<file path="src/rtl/gcd_requester.sv">
// Request generator and result collector for the GCD unit: issues a programmed
// number of operand pairs, one at a time, and accumulates count/checksum/last result.
module gcd_requester #(
    parameter int unsigned WIDTH   = 32,
    parameter int unsigned TIMEOUT = 1024,
    parameter logic [31:0] SEED    = 32'hACE1_0001
) (
    input  logic             clock,
    input  logic             reset,
    input  logic             start,
    input  logic             use_ext,
    input  logic [WIDTH-1:0] ext_x,
    input  logic [WIDTH-1:0] ext_y,
    input  logic [15:0]      num_req,
    output logic             req_valid,
    input  logic             req_ready,
    output logic [WIDTH-1:0] req_x,
    output logic [WIDTH-1:0] req_y,
    input  logic             rsp_valid,
    input  logic [WIDTH-1:0] rsp_bits,
    output logic             busy,
    output logic             done,
    output logic             error,
    output logic [15:0]      resp_count,
    output logic [WIDTH-1:0] checksum,
    output logic [WIDTH-1:0] last_result
);

    localparam logic [31:0] LFSR_MASK = 32'h8020_0003;
    localparam int unsigned TW        = $clog2(TIMEOUT);
    localparam logic [TW-1:0] TLAST   = TW'(TIMEOUT - 1);

    typedef enum logic [2:0] {
        S_IDLE,
        S_SEND,
        S_WAIT,
        S_DONE,
        S_ERR
    } state_t;

    state_t           state;
    logic [31:0]      lfsr;
    logic [31:0]      lfsr_step;
    logic [15:0]      num_q;
    logic             use_ext_q;
    logic [WIDTH-1:0] ext_x_q;
    logic [WIDTH-1:0] ext_y_q;
    logic [TW-1:0]    tcount;
    logic [WIDTH-1:0] lfsr_x;
    logic [WIDTH-1:0] lfsr_y;
    logic [15:0]      count_inc;

    assign lfsr_step = {1'b0, lfsr[31:1]} ^ (lfsr[0] ? LFSR_MASK : '0);
    // Both LFSR-derived operands have bit 0 forced high so neither is ever zero.
    assign lfsr_x    = lfsr[WIDTH-1:0] | WIDTH'(1);
    assign lfsr_y    = ~lfsr[WIDTH-1:0] | WIDTH'(1);
    assign count_inc = resp_count + 16'd1;

    assign busy  = (state == S_SEND) || (state == S_WAIT);
    assign done  = (state == S_DONE);
    assign error = (state == S_ERR);

    always_ff @(posedge clock or negedge reset) begin
        if (!reset) begin
            state       <= S_IDLE;
            lfsr        <= SEED;
            num_q       <= '0;
            use_ext_q   <= 1'b0;
            ext_x_q     <= '0;
            ext_y_q     <= '0;
            tcount      <= '0;
            req_valid   <= 1'b0;
            req_x       <= '0;
            req_y       <= '0;
            resp_count  <= '0;
            checksum    <= '0;
            last_result <= '0;
        end else begin
            case (state)
                S_IDLE, S_DONE, S_ERR: begin
                    // A spurious result outranks a simultaneous start.
                    if (rsp_valid) begin
                        state <= S_ERR;
                    end else if (start) begin
                        num_q       <= num_req;
                        use_ext_q   <= use_ext;
                        ext_x_q     <= ext_x;
                        ext_y_q     <= ext_y;
                        resp_count  <= '0;
                        checksum    <= '0;
                        last_result <= '0;
                        if (num_req == 16'd0) begin
                            state <= S_DONE;
                        end else begin
                            state     <= S_SEND;
                            req_valid <= 1'b1;
                            req_x     <= use_ext ? ext_x : lfsr_x;
                            req_y     <= use_ext ? ext_y : lfsr_y;
                        end
                    end
                end
                S_SEND: begin
                    if (rsp_valid) begin
                        state     <= S_ERR;
                        req_valid <= 1'b0;
                    end else if (req_ready) begin
                        state     <= S_WAIT;
                        req_valid <= 1'b0;
                        tcount    <= '0;
                        lfsr      <= lfsr_step;
                    end
                end
                S_WAIT: begin
                    if (rsp_valid) begin
                        checksum    <= checksum + rsp_bits;
                        resp_count  <= count_inc;
                        last_result <= rsp_bits;
                        if (count_inc == num_q) begin
                            state <= S_DONE;
                        end else begin
                            state     <= S_SEND;
                            req_valid <= 1'b1;
                            req_x     <= use_ext_q ? ext_x_q : lfsr_x;
                            req_y     <= use_ext_q ? ext_y_q : lfsr_y;
                        end
                    end else if (tcount == TLAST) begin
                        state <= S_ERR;
                    end else begin
                        tcount <= tcount + TW'(1);
                    end
                end
                default: state <= S_IDLE;
            endcase
        end
    end

endmodule

</file>
<file path="config.mk">
export PLATFORM = ihp-sg13g2
export DESIGN_NAME = gcd_requester
export DESIGN_NICKNAME = d
export VERILOG_FILES = /design/src/rtl/gcd_requester.sv
export SDC_FILE = /design/constraint.sdc
export NUM_CORES = 1
export LEC_CHECK = 0
export BUFFER_PORTS_ARGS = -buffer_cell sg13g2_buf_2
export CAP_MARGIN = 20
export CORE_MARGIN = 20
export CORE_UTILIZATION = 57
export CTS_CLUSTER_SIZE = 4
export DETAILED_ROUTE_END_ITERATION = 8
export HOLD_SLACK_MARGIN = 0.02
export PLACE_DENSITY = 0.81
export SYNTH_ARGS = -nofsm -noshare
export SYNTH_HDL_FRONTEND = slang
export SYNTH_SLANG_ARGS = --single-unit
</file>
<file path="constraint.sdc">
create_clock -name clock -period 3 [get_ports clock]
set_input_delay 0.15 -clock clock [delete_from_list [all_inputs] [get_ports clock]]
set_output_delay 0.15 -clock clock [all_outputs]
set_load 0.01 [all_outputs]
</file>
Word-level counts from Yosys, hierarchy flattened --
Index checks and enable logic that the tools add are counted.
Storage, ports and cells: output and inout port bits 148, input bits 118, logic and storage cells 100, bits in registers 271
Operators by class: mux-type cells 49, bitwise gates (word level) 3, eq/ne operators 18, reduce and logical (&&, ||, !) cells 14, add/subtract/negate cells 3
Operators with widths (number):
- $mux W32 | 19
- $pmux W32 S2 | 4
- $mux W16 | 3
- $mux W10 | 4
- $add A32 B32 Y32 | 1
- $not A32 Y32 | 1
- $pmux W16 S2 | 1
- $xor A31 B32 Y32 | 1
- $pmux W10 S2 | 1
- $mux W3 | 6
- $ne A2 B2 Y1 const B | 9
- $add A16 B1 Y16 const B | 1
- $eq A16 B16 Y1 | 1
- $logic_not A16 Y1 | 1
- $add A10 B1 Y10 const B | 1
- $eq A10 B10 Y1 const B | 1
- $pmux W3 S3 | 1
- $reduce_and A3 Y1 | 3
- $mux W1 | 7
- $reduce_and A7 Y1 | 1
- $eq A3 B2 Y1 const B | 2
- $ne A3 B3 Y1 const B | 2
- $reduce_and A6 Y1 | 1
- $reduce_and A5 Y1 | 1
- 12 further kinds | 14

Longest topological paths before layout --
Gate-level depths: netlist of the first run.
depth after elaboration 6, gate-level depth with buffers 19, gate-level depth less buffers 12

Worst setup path after synthesis of the first run --
Ideal clock, no wire load.
kind register -> register, start point reg resp_count[2], end point reg req_x[0], clock period less this slack 2335 ps, path buffers 6, required time 2878 ps, arrival 2213 ps, cell stages (with the launch flop) 19, library setup time 122 ps, setup slack 665 ps, cell sequence dfrbpq_1 buf_8 and4_1 buf_8 and4_1 buf_8 and4_1 buf_8 nand4_1 mux2_1 a22oi_1 nor4_2 nand2_1 o21ai_1 a21oi_2 nand2_2 buf_8 buf_16 mux2_1
On the way: word-level cells in the longest chain between the ends 4
RTL lines:
- start, declared | line 24 | output logic [15:0] resp_count,
- start signal, assigned | line 116 | resp_count <= count_inc;
- $add A16 B1 Y16 | line 57 | assign count_inc = resp_count + 16'd1;
- $eq A16 B16 Y1 | line 118 | if (count_inc == num_q) begin
- $ne A2 B2 Y1 (no line)
- $reduce_and A6 Y1 (no line)
- end signal, assigned | line 97 | req_x <= use_ext ? ext_x : lfsr_x;
- end signal, assigned | line 123 | req_x <= use_ext_q ? ext_x_q : lfsr_x;
- end, declared | line 17 | output logic [WIDTH-1:0] req_x,
No other way between the ends. A chain may end at the register's enable or synchronous reset.

Final worst setup path of the first run --
start point reg resp_count[2], end point reg req_y[29]
On the way: word-level cells in the longest chain between the ends 4
RTL lines:
- $add A16 B1 Y16 | line 57
- $eq A16 B16 Y1 | line 118
- $ne A2 B2 Y1 (no line)
- $reduce_and A6 Y1 (no line)
- end signal, assigned | line 98 | req_y <= use_ext ? ext_y : lfsr_y;
- end signal, assigned | line 124 | req_y <= use_ext_q ? ext_y_q : lfsr_y;
- end, declared | line 18 | output logic [WIDTH-1:0] req_y,
No other way between the ends.

==> results.yml, run 1 <==
global_route:
  grt_usage_pct: 13.69
  overflow: 0
  grt_max_degree: 17
  grt_antenna_before_repair: 0
  grt_pass1_vias: 13250
  grt_pass1_wl_um: 101800
setup_path:
  critPathMaxFanout: 8
  path_class: "reg2reg"
  required_ns: 3.26
  crit_path_end_kind: "register"
  worstPathArrival_ns: 3.07
  startpoint_type: "register"
outcome:
  outcome: "finished with violations"
  violations: "fanout limit"
sta:
  maxSlewHeadroom_pct: 79.94
  tns_ns: 0
  fmax_ghz: 0.3555
  drv_slew: 0
  rsz0062_at_grt: "false"
  final.period_utilization_pct: 93.77
  finalHoldViolCount: 0
  final-setup-viol-count: 0
  layout_min_cycle_time_ns: 2.813
  worstMarginPinSlew_ns: 0.5029
  clock_skew_ns: 0.01083
  drv_fanout: 1
yosys:
  ys.flop_type: "dfrbpq_1"
  synth.area.top_cells: "dfrbpq_1 (51%), mux2_1 (12%), o21ai_1 (6.4%)"
  syn_nets: 1596
  ys_ff_latch: 271
  avgSynthCellArea_um2: 17.56
  ys_warn_count: 1
  netlist_instances: 1478
  yosys.area.top_type: "dfrbpq_1"
  netlist.area_leader.share_pct: 51.14
  synth.distinct_cells: 34
  synthMostInstantiatedCell: "dfrbpq_1"
  yosys-top-cells-count: "dfrbpq_1 (271), o21ai_1 (184), mux2_1 (169)"
  syn-cell-area_um2: 25960
  synth_seq_area_share_pct: 51.14
floorplanning:
  start_util_pct: 58.59
  die_w_um: 253.4
  n_tap_cell: 0
  pin_count: 266
  dieHeight_um: 253.4
  rows: 55
  die_area_um2: 64220
  coreArea_um2: 44310
pwr:
  p_leak_nw: 982.4
  p_per_area_nw_per_um2: 512.7
  ir_worst_vdd_mv: 26.28
cells_and_area:
  drive_above_1_share_pct: 18.86
  antenna_cells: 0
  fin_nets: 2095
  design_area_um2: 34580
  final_core_util_pct: 78.03
  syn_to_final_growth_pct: 33.18
  fill_cells: 1497
clock_network:
  cts_sinks: 271
  cts_buffers: 85
  clock-root-buffer: "buf_8"
  htreeDepth: 4
  cts.clk_slew.worst_paths_ns: 0.02
  cts_buffer_depth: 3
  cts_tree: "built"
  clk_latency_ns: 0.40
routing:
  wl_per_cell_um: 34.48
  firstDrtPassIters: 4
  routed_via_density: 6.856
  drc: 0
  vias: 13630
  drt-initial-drc-count: 1100
  wirelength_um: 68540
  ant_nets: 0
placement:
  hpwlAfterDp_um: 44570
  port_buffers: 265
  place.gp.congestion: 0.5565
  placed_cell_area_um2: 28310
worst_hold_path:
  min_path_type: "in2reg"
run:
  maxCapViolations: 0
[area by class of cell]
class	instances	area, um^2	area share (%)
repair buffers	532	5420	15.67
flip-flops and latches	271	13280	38.40
multi-input cells	1010	11080	32.03
clock buffers	97	4378	12.66
clock inverters	1	5.443	0.01574
inverters	77	420.9	1.217
[power breakdown]
group | switching (mW) | total (mW) | internal, mW
logic | 1.97 | 3.79 | 1.82
clock network | 1.67 | 6.32 | 4.65
registers | 0.787 | 7.62 | 6.83
total | 4.42 | 17.7 | 13.3
[through the flow]
step                      setup WS (ns)  power [mW]  instances  hold WS [ns]
final                            0.1869       17.73       1988       0.07872
after global routing            0.03111       18.30       1988       0.08497
after CTS                        0.2028       17.52       1988       0.04171
after detailed placement         0.3027       11.08       1775        0.2883
after global placement           0.4261       10.93       1775        0.2820
after floorplan                  0.6654       9.733       1478        0.2470
[layer usage]
metal | GRT usage (%) | part of all wire, % | vias up | routed length, um
Metal5 | 0 | 0.079 | - | 54
Metal4 | 1.902 | 8.8 | 6 | 6000
Metal3 | 18.33 | 38 | 685 | 26230
Metal2 | 36.79 | 53 | 6582 | 36260
Metal1 | - | - | 6357 | -
[registers in the layout, indices dropped and copies added, names as in the netlist]
name         count
checksum        32
last_result     32
state            3
use_ext_q        1
req_valid        1
num_q           16
lfsr            32
ext_x_q         32
req_x           32
resp_count      16
tcount          10
req_y           32
ext_y_q         32
[timing repair]
item,in CTS,in global routing
hold buffers,115,0
hold endpoints to repair,117,0
gates resized for setup,0,1
setup endpoints to repair,0,1
setup buffers,0,0
[logic make-up (layout without fill, tap and decap cells)]
logic type | after synthesis | in the layout | synth area share [%]
simple gates | 448 | 448 | 14.92
compound gates | 333 | 333 | 12.56
flops | 271 | 271 | 51.14
buf+inv | 197 | 707 | 6.207
mux | 169 | 169 | 11.81
xor+xnor | 60 | 60 | 3.355
[worst paths after layout]
check                                start              end  slack, ns  depth (start not counted)
min reg2reg                last_result[14]  last_result[14]       0.30                          2
min                              rsp_valid         state[0]       0.08                          4
max                          resp_count[2]        req_y[29]       0.19                         14
min in group asynchronous            reset      ext_y_q[16]       0.39                          2
max reg2reg                  resp_count[2]        req_y[29]       0.19                         14
max in group asynchronous            reset       ext_y_q[5]       1.58                          6
[cells in the final DEF, fill, tap and decap left out, drive strengths merged, types with 22 or more instances in the layout]
cell	count
nand2	74
inv	78
a21o	26
nand3	57
o21ai	184
dfrbpq	271
nor3	53
dlygate4sd3	115
a22oi	45
a21oi	67
or2	22
xnor2	41
mux2	169
nor2	136
and2	22
buf	514
[critical path: stages, from the launching register on]
cell and delay [ns]:
dfrbpq_1 0.26, and4_2 0.29, and4_1 0.21, and4_1 0.24, nand4_1 0.25, mux2_1 0.19, a22oi_1 0.09, nor4_2 0.14
nand2_1 0.10, o21ai_1 0.08, a21oi_2 0.12, nand2_2 0.14, buf_8 0.13, buf_1 0.21, mux2_1 0.24
Note: power is estimated with default switching activity, not from simulation.
==> run 2, diff against run 1 <==
--- a/config.mk
+++ b/config.mk
@@ -5,7 +5,7 @@
 export SDC_FILE = /design/constraint.sdc
 export NUM_CORES = 1
 export LEC_CHECK = 0
-export BUFFER_PORTS_ARGS = -buffer_cell sg13g2_buf_2
+export BUFFER_PORTS_ARGS = -buffer_cell sg13g2_buf_4
 export CAP_MARGIN = 20
 export CORE_MARGIN = 20
 export CORE_UTILIZATION = 57
==> run 2 against run 1 <==
  * The flow still finishes with violations (fanout limit)
  * Worst setup slack got worse by 0.020 ns
  * Clock skew fell by 0.00058 ns
  * Final area is 4.3% higher
  * Critical path type unchanged
  * Via count rose by 1.6%
  * Critical path depth rose by 1
  * Global-route usage grew 0.66 points
  * Highest routed layer unchanged
  * Die area did not move
  * Combinational power increased by 10%
==> results.yml, run 2 (synthesis gave the netlist of run 1 again) <==
global_route:
  grt_max_degree: 17
  grt_antenna_before_repair: 0
  grt_pass1_vias: 13520
  grt_usage_pct: 14.35
  overflow: 0
  grt_pass1_wl_um: 107000
clock_network:
  cts.clk_slew.worst_paths_ns: 0.02
  cts_sinks: 271
  cts_tree: "built"
  clock-root-buffer: "buf_8"
  clk_latency_ns: 0.40
  htreeDepth: 4
  cts_buffer_depth: 3
  cts_buffers: 85
placement:
  place.gp.congestion: 0.5591
  port_buffers: 265
  dp_slack_ns: 0.2369
  hpwlAfterDp_um: 45840
sta:
  maxSlewHeadroom_pct: 78.13
  fmax_ghz: 0.3530
  rsz0062_at_grt: "false"
  finalHoldViolCount: 0
  clock_skew_ns: 0.01026
  hold-worst-slack_ns: 0.04174
  worstMarginPinSlew_ns: 0.5484
  tns_ns: 0
  worst_slack_ns: 0.1670
  layout_min_cycle_time_ns: 2.833
  final.period_utilization_pct: 94.43
  final-setup-viol-count: 0
  drv_slew: 0
  drv_fanout: 1
setup_path:
  r2r_slack_ns: 0.17
  path_class: "reg2reg"
  critPathMaxFanout: 8
  r2r_cells: 15
  worstPathArrival_ns: 3.10
  r2r_end: "req_x[16]"
  required_ns: 3.27
  reg2reg_from: "resp_count[2]"
  crit_path_start: "resp_count[2]"
  startpoint_type: "register"
  crit_path_end_kind: "register"
routing:
  top_layer: "Metal5"
  wl_metal4_um: 5611
  drt-initial-drc-count: 1025
  drc: 0
  routed_via_density: 6.945
  route.metal3.wl_um: 27360
  wl_per_cell_um: 35.76
  wirelength_um: 71270
  metal2Wirelength_um: 38260
  firstDrtPassIters: 5
  vias: 13840
  ant_nets: 0
outcome:
  outcome: "finished with violations"
  violations: "fanout limit"
pwr:
  ir_worst_vdd_mv: 7.085
  p_leak_nw: 929.3
  p_per_area_nw_per_um2: 504.0
cells_and_area:
  syn_to_final_growth_pct: 38.86
  layout_common_cells: "dfrbpq_1 (271), buf_4 (266), o21ai_1 (184)"
  layout_commonest_cell: "dfrbpq_1"
  antenna_cells: 0
  fin_nets: 2100
  drive_above_1_share_pct: 18.92
worst_hold_path:
  hold_depth: 4
  min_from: "start"
  min_to: "state[2]"
  min_path_type: "in2reg"
floorplanning:
  die_w_um: 253.4
  pin_count: 266
  n_tap_cell: 0
  die_area_um2: 64220
  dieHeight_um: 253.4
  coreArea_um2: 44310
  rows: 55
  start_util_pct: 58.59
run:
  maxCapViolations: 0
[run 2: stage by stage]
stage          total power, mW  area (um^2)  util, %  std cells
2_1_floorplan            9.733        25960        -       1478
3_3_place_gp             11.30        29780    67.22       1779
3_5_place_dp             11.46        29780    67.22       1779
4_1_cts                  17.92        36030    81.31       1991
5_1_grt                  18.75        36050    81.36       1993
6_report                 18.17        36050    81.36       1993
[run 2: how the worst max path moves through the flow]
| stage | slack [ns] | endpoint | cells past startpoint |
|---|---|---|---|
| 2_1_floorplan | 0.67 | req_x[0] | 18 |
| 3_3_place_gp | 0.36 | req_y[14] | 15 |
| 3_5_place_dp | 0.24 | req_y[12] | 14 |
| 4_1_cts | 0.20 | req_y[12] | 14 |
| 5_1_grt | 0.009 | req_x[16] | 15 |
| 6_report | 0.17 | req_x[16] | 15 |
[run 2: where the power goes]
part / switching (mW) / internal (mW)
Clock: 1.68 / 4.65
Combinational: 2.03 / 2.15
Sequential: 0.826 / 6.83
Total: 4.53 / 13.6
[run 2: repair_timing]
item,CTS,global route
setup buffers,0,2
hold buffers,114,0
gates resized for setup,0,2
hold endpoints to repair,121,0
setup endpoints to repair,0,22
[run 2: per-layer routing]
| layer | vias up | GRT usage, % |
|---|---|---|
| Metal3 | 757 | 19.08 |
| Metal5 | - | 0 |
| Metal1 | 6392 | - |
| Metal4 | 15 | 1.821 |
| Metal2 | 6678 | 38.92 |
[run 2: worst max-delay path, cell delays in order, from the launching register on]
cell	delay (ns)
dfrbpq_1	0.25
and4_1	0.31
and4_1	0.23
buf_1	0.19
nand3_1	0.20
and2_1	0.14
nor4_1	0.14
a21oi_1	0.08
nor4_2	0.19
nand2_1	0.09
o21ai_1	0.06
a21oi_2	0.11
nand2_2	0.14
buf_8	0.14
buf_1	0.21
mux2_1	0.23
[run 2: area by class of cell]
class	count	area, um^2
fill	1397	8259
inverter	77	420.9
sequential	271	13280
timing repair buffer	537	6895
multi-input combinational	1010	11070
clock inverter	1	5.443
clock buffer	97	4378
==> run 3, diff against run 2 <==
--- a/config.mk
+++ b/config.mk
@@ -5,6 +5,7 @@
 export SDC_FILE = /design/constraint.sdc
 export NUM_CORES = 1
 export LEC_CHECK = 0
+export ABC_AREA = 1
 export BUFFER_PORTS_ARGS = -buffer_cell sg13g2_buf_4
 export CAP_MARGIN = 20
 export CORE_MARGIN = 20
==> run 3 against run 2 <==
  * The flow still finishes with violations (fanout limit)
  * Sequential power grew 3.9%
  * Hold slack gained 0.13 ns
  * Global-route usage shrank 1.1 points
  * Synthesized cell count grew 4.8%
  * Sequential cell count is the same
  * First-iteration DRC count shrank 0.59%
  * Utilization grew 0.67 points
  * Maximum frequency shrank 2.5%
  * Cell count grew 5.9%
==> results.yml, run 3 <==
floorplanning:
  die_area_um2: 63420
  die_w_um: 251.8
  pin_count: 266
  rows: 55
  start_util_pct: 58.12
  coreArea_um2: 44010
  dieHeight_um: 251.8
  n_tap_cell: 0
routing:
  ant_nets: 0
  firstDrtPassIters: 5
  vias: 13400
  drc: 0
  metal2Wirelength_um: 34430
  drt-initial-drc-count: 1019
  top_layer: "Metal5"
  wirelength_um: 65270
  wl_per_cell_um: 30.93
  route.metal3.wl_um: 26570
  wl_metal4_um: 4221
  routed_via_density: 6.349
global_route:
  grt_pass1_wl_um: 97720
  grt_antenna_before_repair: 0
  grt_usage_pct: 13.30
  grt_pass1_vias: 13190
  overflow: 0
  grt_max_degree: 17
sta:
  drv_fanout: 1
  finalHoldViolCount: 0
  clock_skew_ns: 0.009303
  final.period_utilization_pct: 96.83
  layout_min_cycle_time_ns: 2.905
  worstMarginPinSlew_ns: 0.4066
  maxSlewHeadroom_pct: 83.79
  final-setup-viol-count: 0
  fmax_ghz: 0.3442
  hold-worst-slack_ns: 0.1707
  drv_slew: 0
outcome:
  violations: "fanout limit"
  outcome: "finished with violations"
setup_path:
  critPathSlowestCell: "dfrbpq_1"
  crit_path_end_kind: "register"
  worst-path-buf-inv: 15
  cpLargestDelayFamily: "simple AND/OR/NAND/NOR gates"
  startpoint_type: "register"
  worstPathArrival_ns: 3.18
  path_common_cell: "inv_2"
  max_stage_delay_ns: 0.23
  required_ns: 3.27
  crit_cells: 33
  path_class: "reg2reg"
  r2r_cells: 33
  critPathMaxFanout: 8
cells_and_area:
  layout_common_cells: "dfrbpq_1 (270), buf_4 (268), nand2_1 (250)"
  antenna_cells: 0
  syn_to_final_growth_pct: 41.13
  fin_nets: 2217
  fill_cells: 1407
  layout_commonest_cell: "dfrbpq_1"
  drive_above_1_share_pct: 20.62
pwr:
  p_seq_share_pct: 40.3
  p_leak_nw: 911.2
  ir_worst_vdd_mv: 11.24
  total_power_mw: 19.75
  switching_share_pct: 25.83
  p_comb_share_pct: 27.9
  share_clk_of_total_power_pct: 31.8
  cellInternalPower_mw: 14.65
  p_per_area_nw_per_um2: 547.1
  netSwitchingPower_mw: 5.102
clock_network:
  cts_tree: "built"
  cts_buffer_depth: 3
  cts.clk_slew.worst_paths_ns: 0.02
  htreeDepth: 4
  clock-root-buffer: "buf_8"
  clk_latency_ns: 0.39
  cts_buffers: 85
  cts_sinks: 271
yosys:
  syn_nets: 1667
  netlist_instances: 1549
  synth.distinct_cells: 29
  ys_ff_latch: 271
  avgSynthCellArea_um2: 16.51
  synthMostInstantiatedCell: "dfrbpq_1"
  syn-cell-area_um2: 25580
  ys.flop_type: "dfrbpq_1"
  synth_seq_area_share_pct: 51.90
  yosys.area.top_type: "dfrbpq_1"
  synth.area.top_cells: "dfrbpq_1 (52%), mux2_1 (9.7%), nand2_1 (7.1%)"
  yosys-top-cells-count: "dfrbpq_1 (271), nand2_1 (250), o21ai_1 (186)"
  ys_warn_count: 1
  netlist.area_leader.share_pct: 51.90
run:
  maxCapViolations: 0
worst_hold_path:
  min_path_type: "in2reg"
  hold_depth: 5
placement:
  port_buffers: 265
  place.gp.congestion: 0.5423
  hpwlAfterDp_um: 43990
-- run 3: cell types whose count changed after synthesis, sizes merged, moves of 22 or more --
cell / before / now
nand2b: 7 / 55
a21o: 26 / 3
a21oi: 67 / 99
nand2: 74 / 276
mux2: 169 / 142
buf: 120 / 76
nor3: 53 / 10
nand3: 57 / 24
inv: 77 / 158
or2: 22 / 0
-- run 3: per-layer routing --
metal | GRT usage, % | vias to the layer above
Metal5 | 0 | -
Metal4 | 0.9252 | 9
Metal3 | 18.99 | 612
Metal1 | - | 6441
Metal2 | 35.06 | 6334
-- run 3: power by group through the flow --
stage	logic (mW)	clock network [mW]	registers [mW]
2_1_floorplan	3.26	0	7.85
3_3_place_gp	4.99	0	7.89
3_5_place_dp	5.13	0	7.91
4_1_cts	5.32	6.24	7.92
5_1_grt	5.97	6.42	8.08
6_report	5.51	6.28	7.96
-- run 3: worst paths after layout --
check	endpoint	startpoint	slack, ns
setup / recovery	req_x[3]	resp_count[2]	0.1
hold / removal	state[2]	start	0.17
setup reg to reg	req_x[3]	resp_count[2]	0.1
hold reg to reg	tcount[6]	tcount[6]	0.29
max in group asynchronous	checksum[23]	reset	1.63
min in group asynchronous	ext_y_q[8]	reset	0.34
-- run 3: cell type report --
cell class,count,area (um^2),share of cell area [%]
repair buffers,539,7020,19.45
clock buffers,97,4378,12.13
multi-input cells,1044,10540,29.19
clock inverters,1,5.443,0.01508
inverters,158,881.8,2.443
flip-flops and latches,271,13280,36.78
-- run 3: metrics by stage --
stage          worst slack, ns  cells  TNS [ns]  instance area [um^2]  utilization, %
6_report               0.09508   2110         0                 36100           82.03
5_1_grt               -0.06047   2110    -1.122                 36100           82.03
4_1_cts                0.01279   2094         0                 35920           81.62
3_5_place_dp            0.1104   1882         0                 29680           67.43
3_3_place_gp            0.2794   1882         0                 29680           67.43
2_1_floorplan           0.5149   1549         0                 25580               -
-- run 3: kinds of logic (layout without fill, tap and decap cells) --
| logic type | count (synthesis) | count (layout) | share of synthesized area, % |
|---|---|---|---|
| AOI/OAI and AO/OA | 326 | 326 | 11.88 |
| xor gates and xnor gates | 49 | 49 | 2.781 |
| buffers and inverters | 234 | 795 | 6.902 |
| DFF | 271 | 271 | 51.90 |
| muxes | 142 | 142 | 10.11 |
| and+or+nand+nor | 527 | 527 | 16.42 |
-- run 3: tightest hold or removal path: stages --
cell and delay [ns]:
buf_4 0.06, inv_1 0.06, a221oi_1 0.10, a22oi_1 0.09
nand2_1 0.06
-- run 3: timing repair --
| action | 4_1_cts | 5_1_grt |
|---|---|---|
| setup buffers | 0 | 16 |
| gates resized for setup | 0 | 9 |
| endpoints found under the hold margin | 117 | 0 |
| setup endpoints to repair | 0 | 63 |
| hold buffers | 114 | 0 |
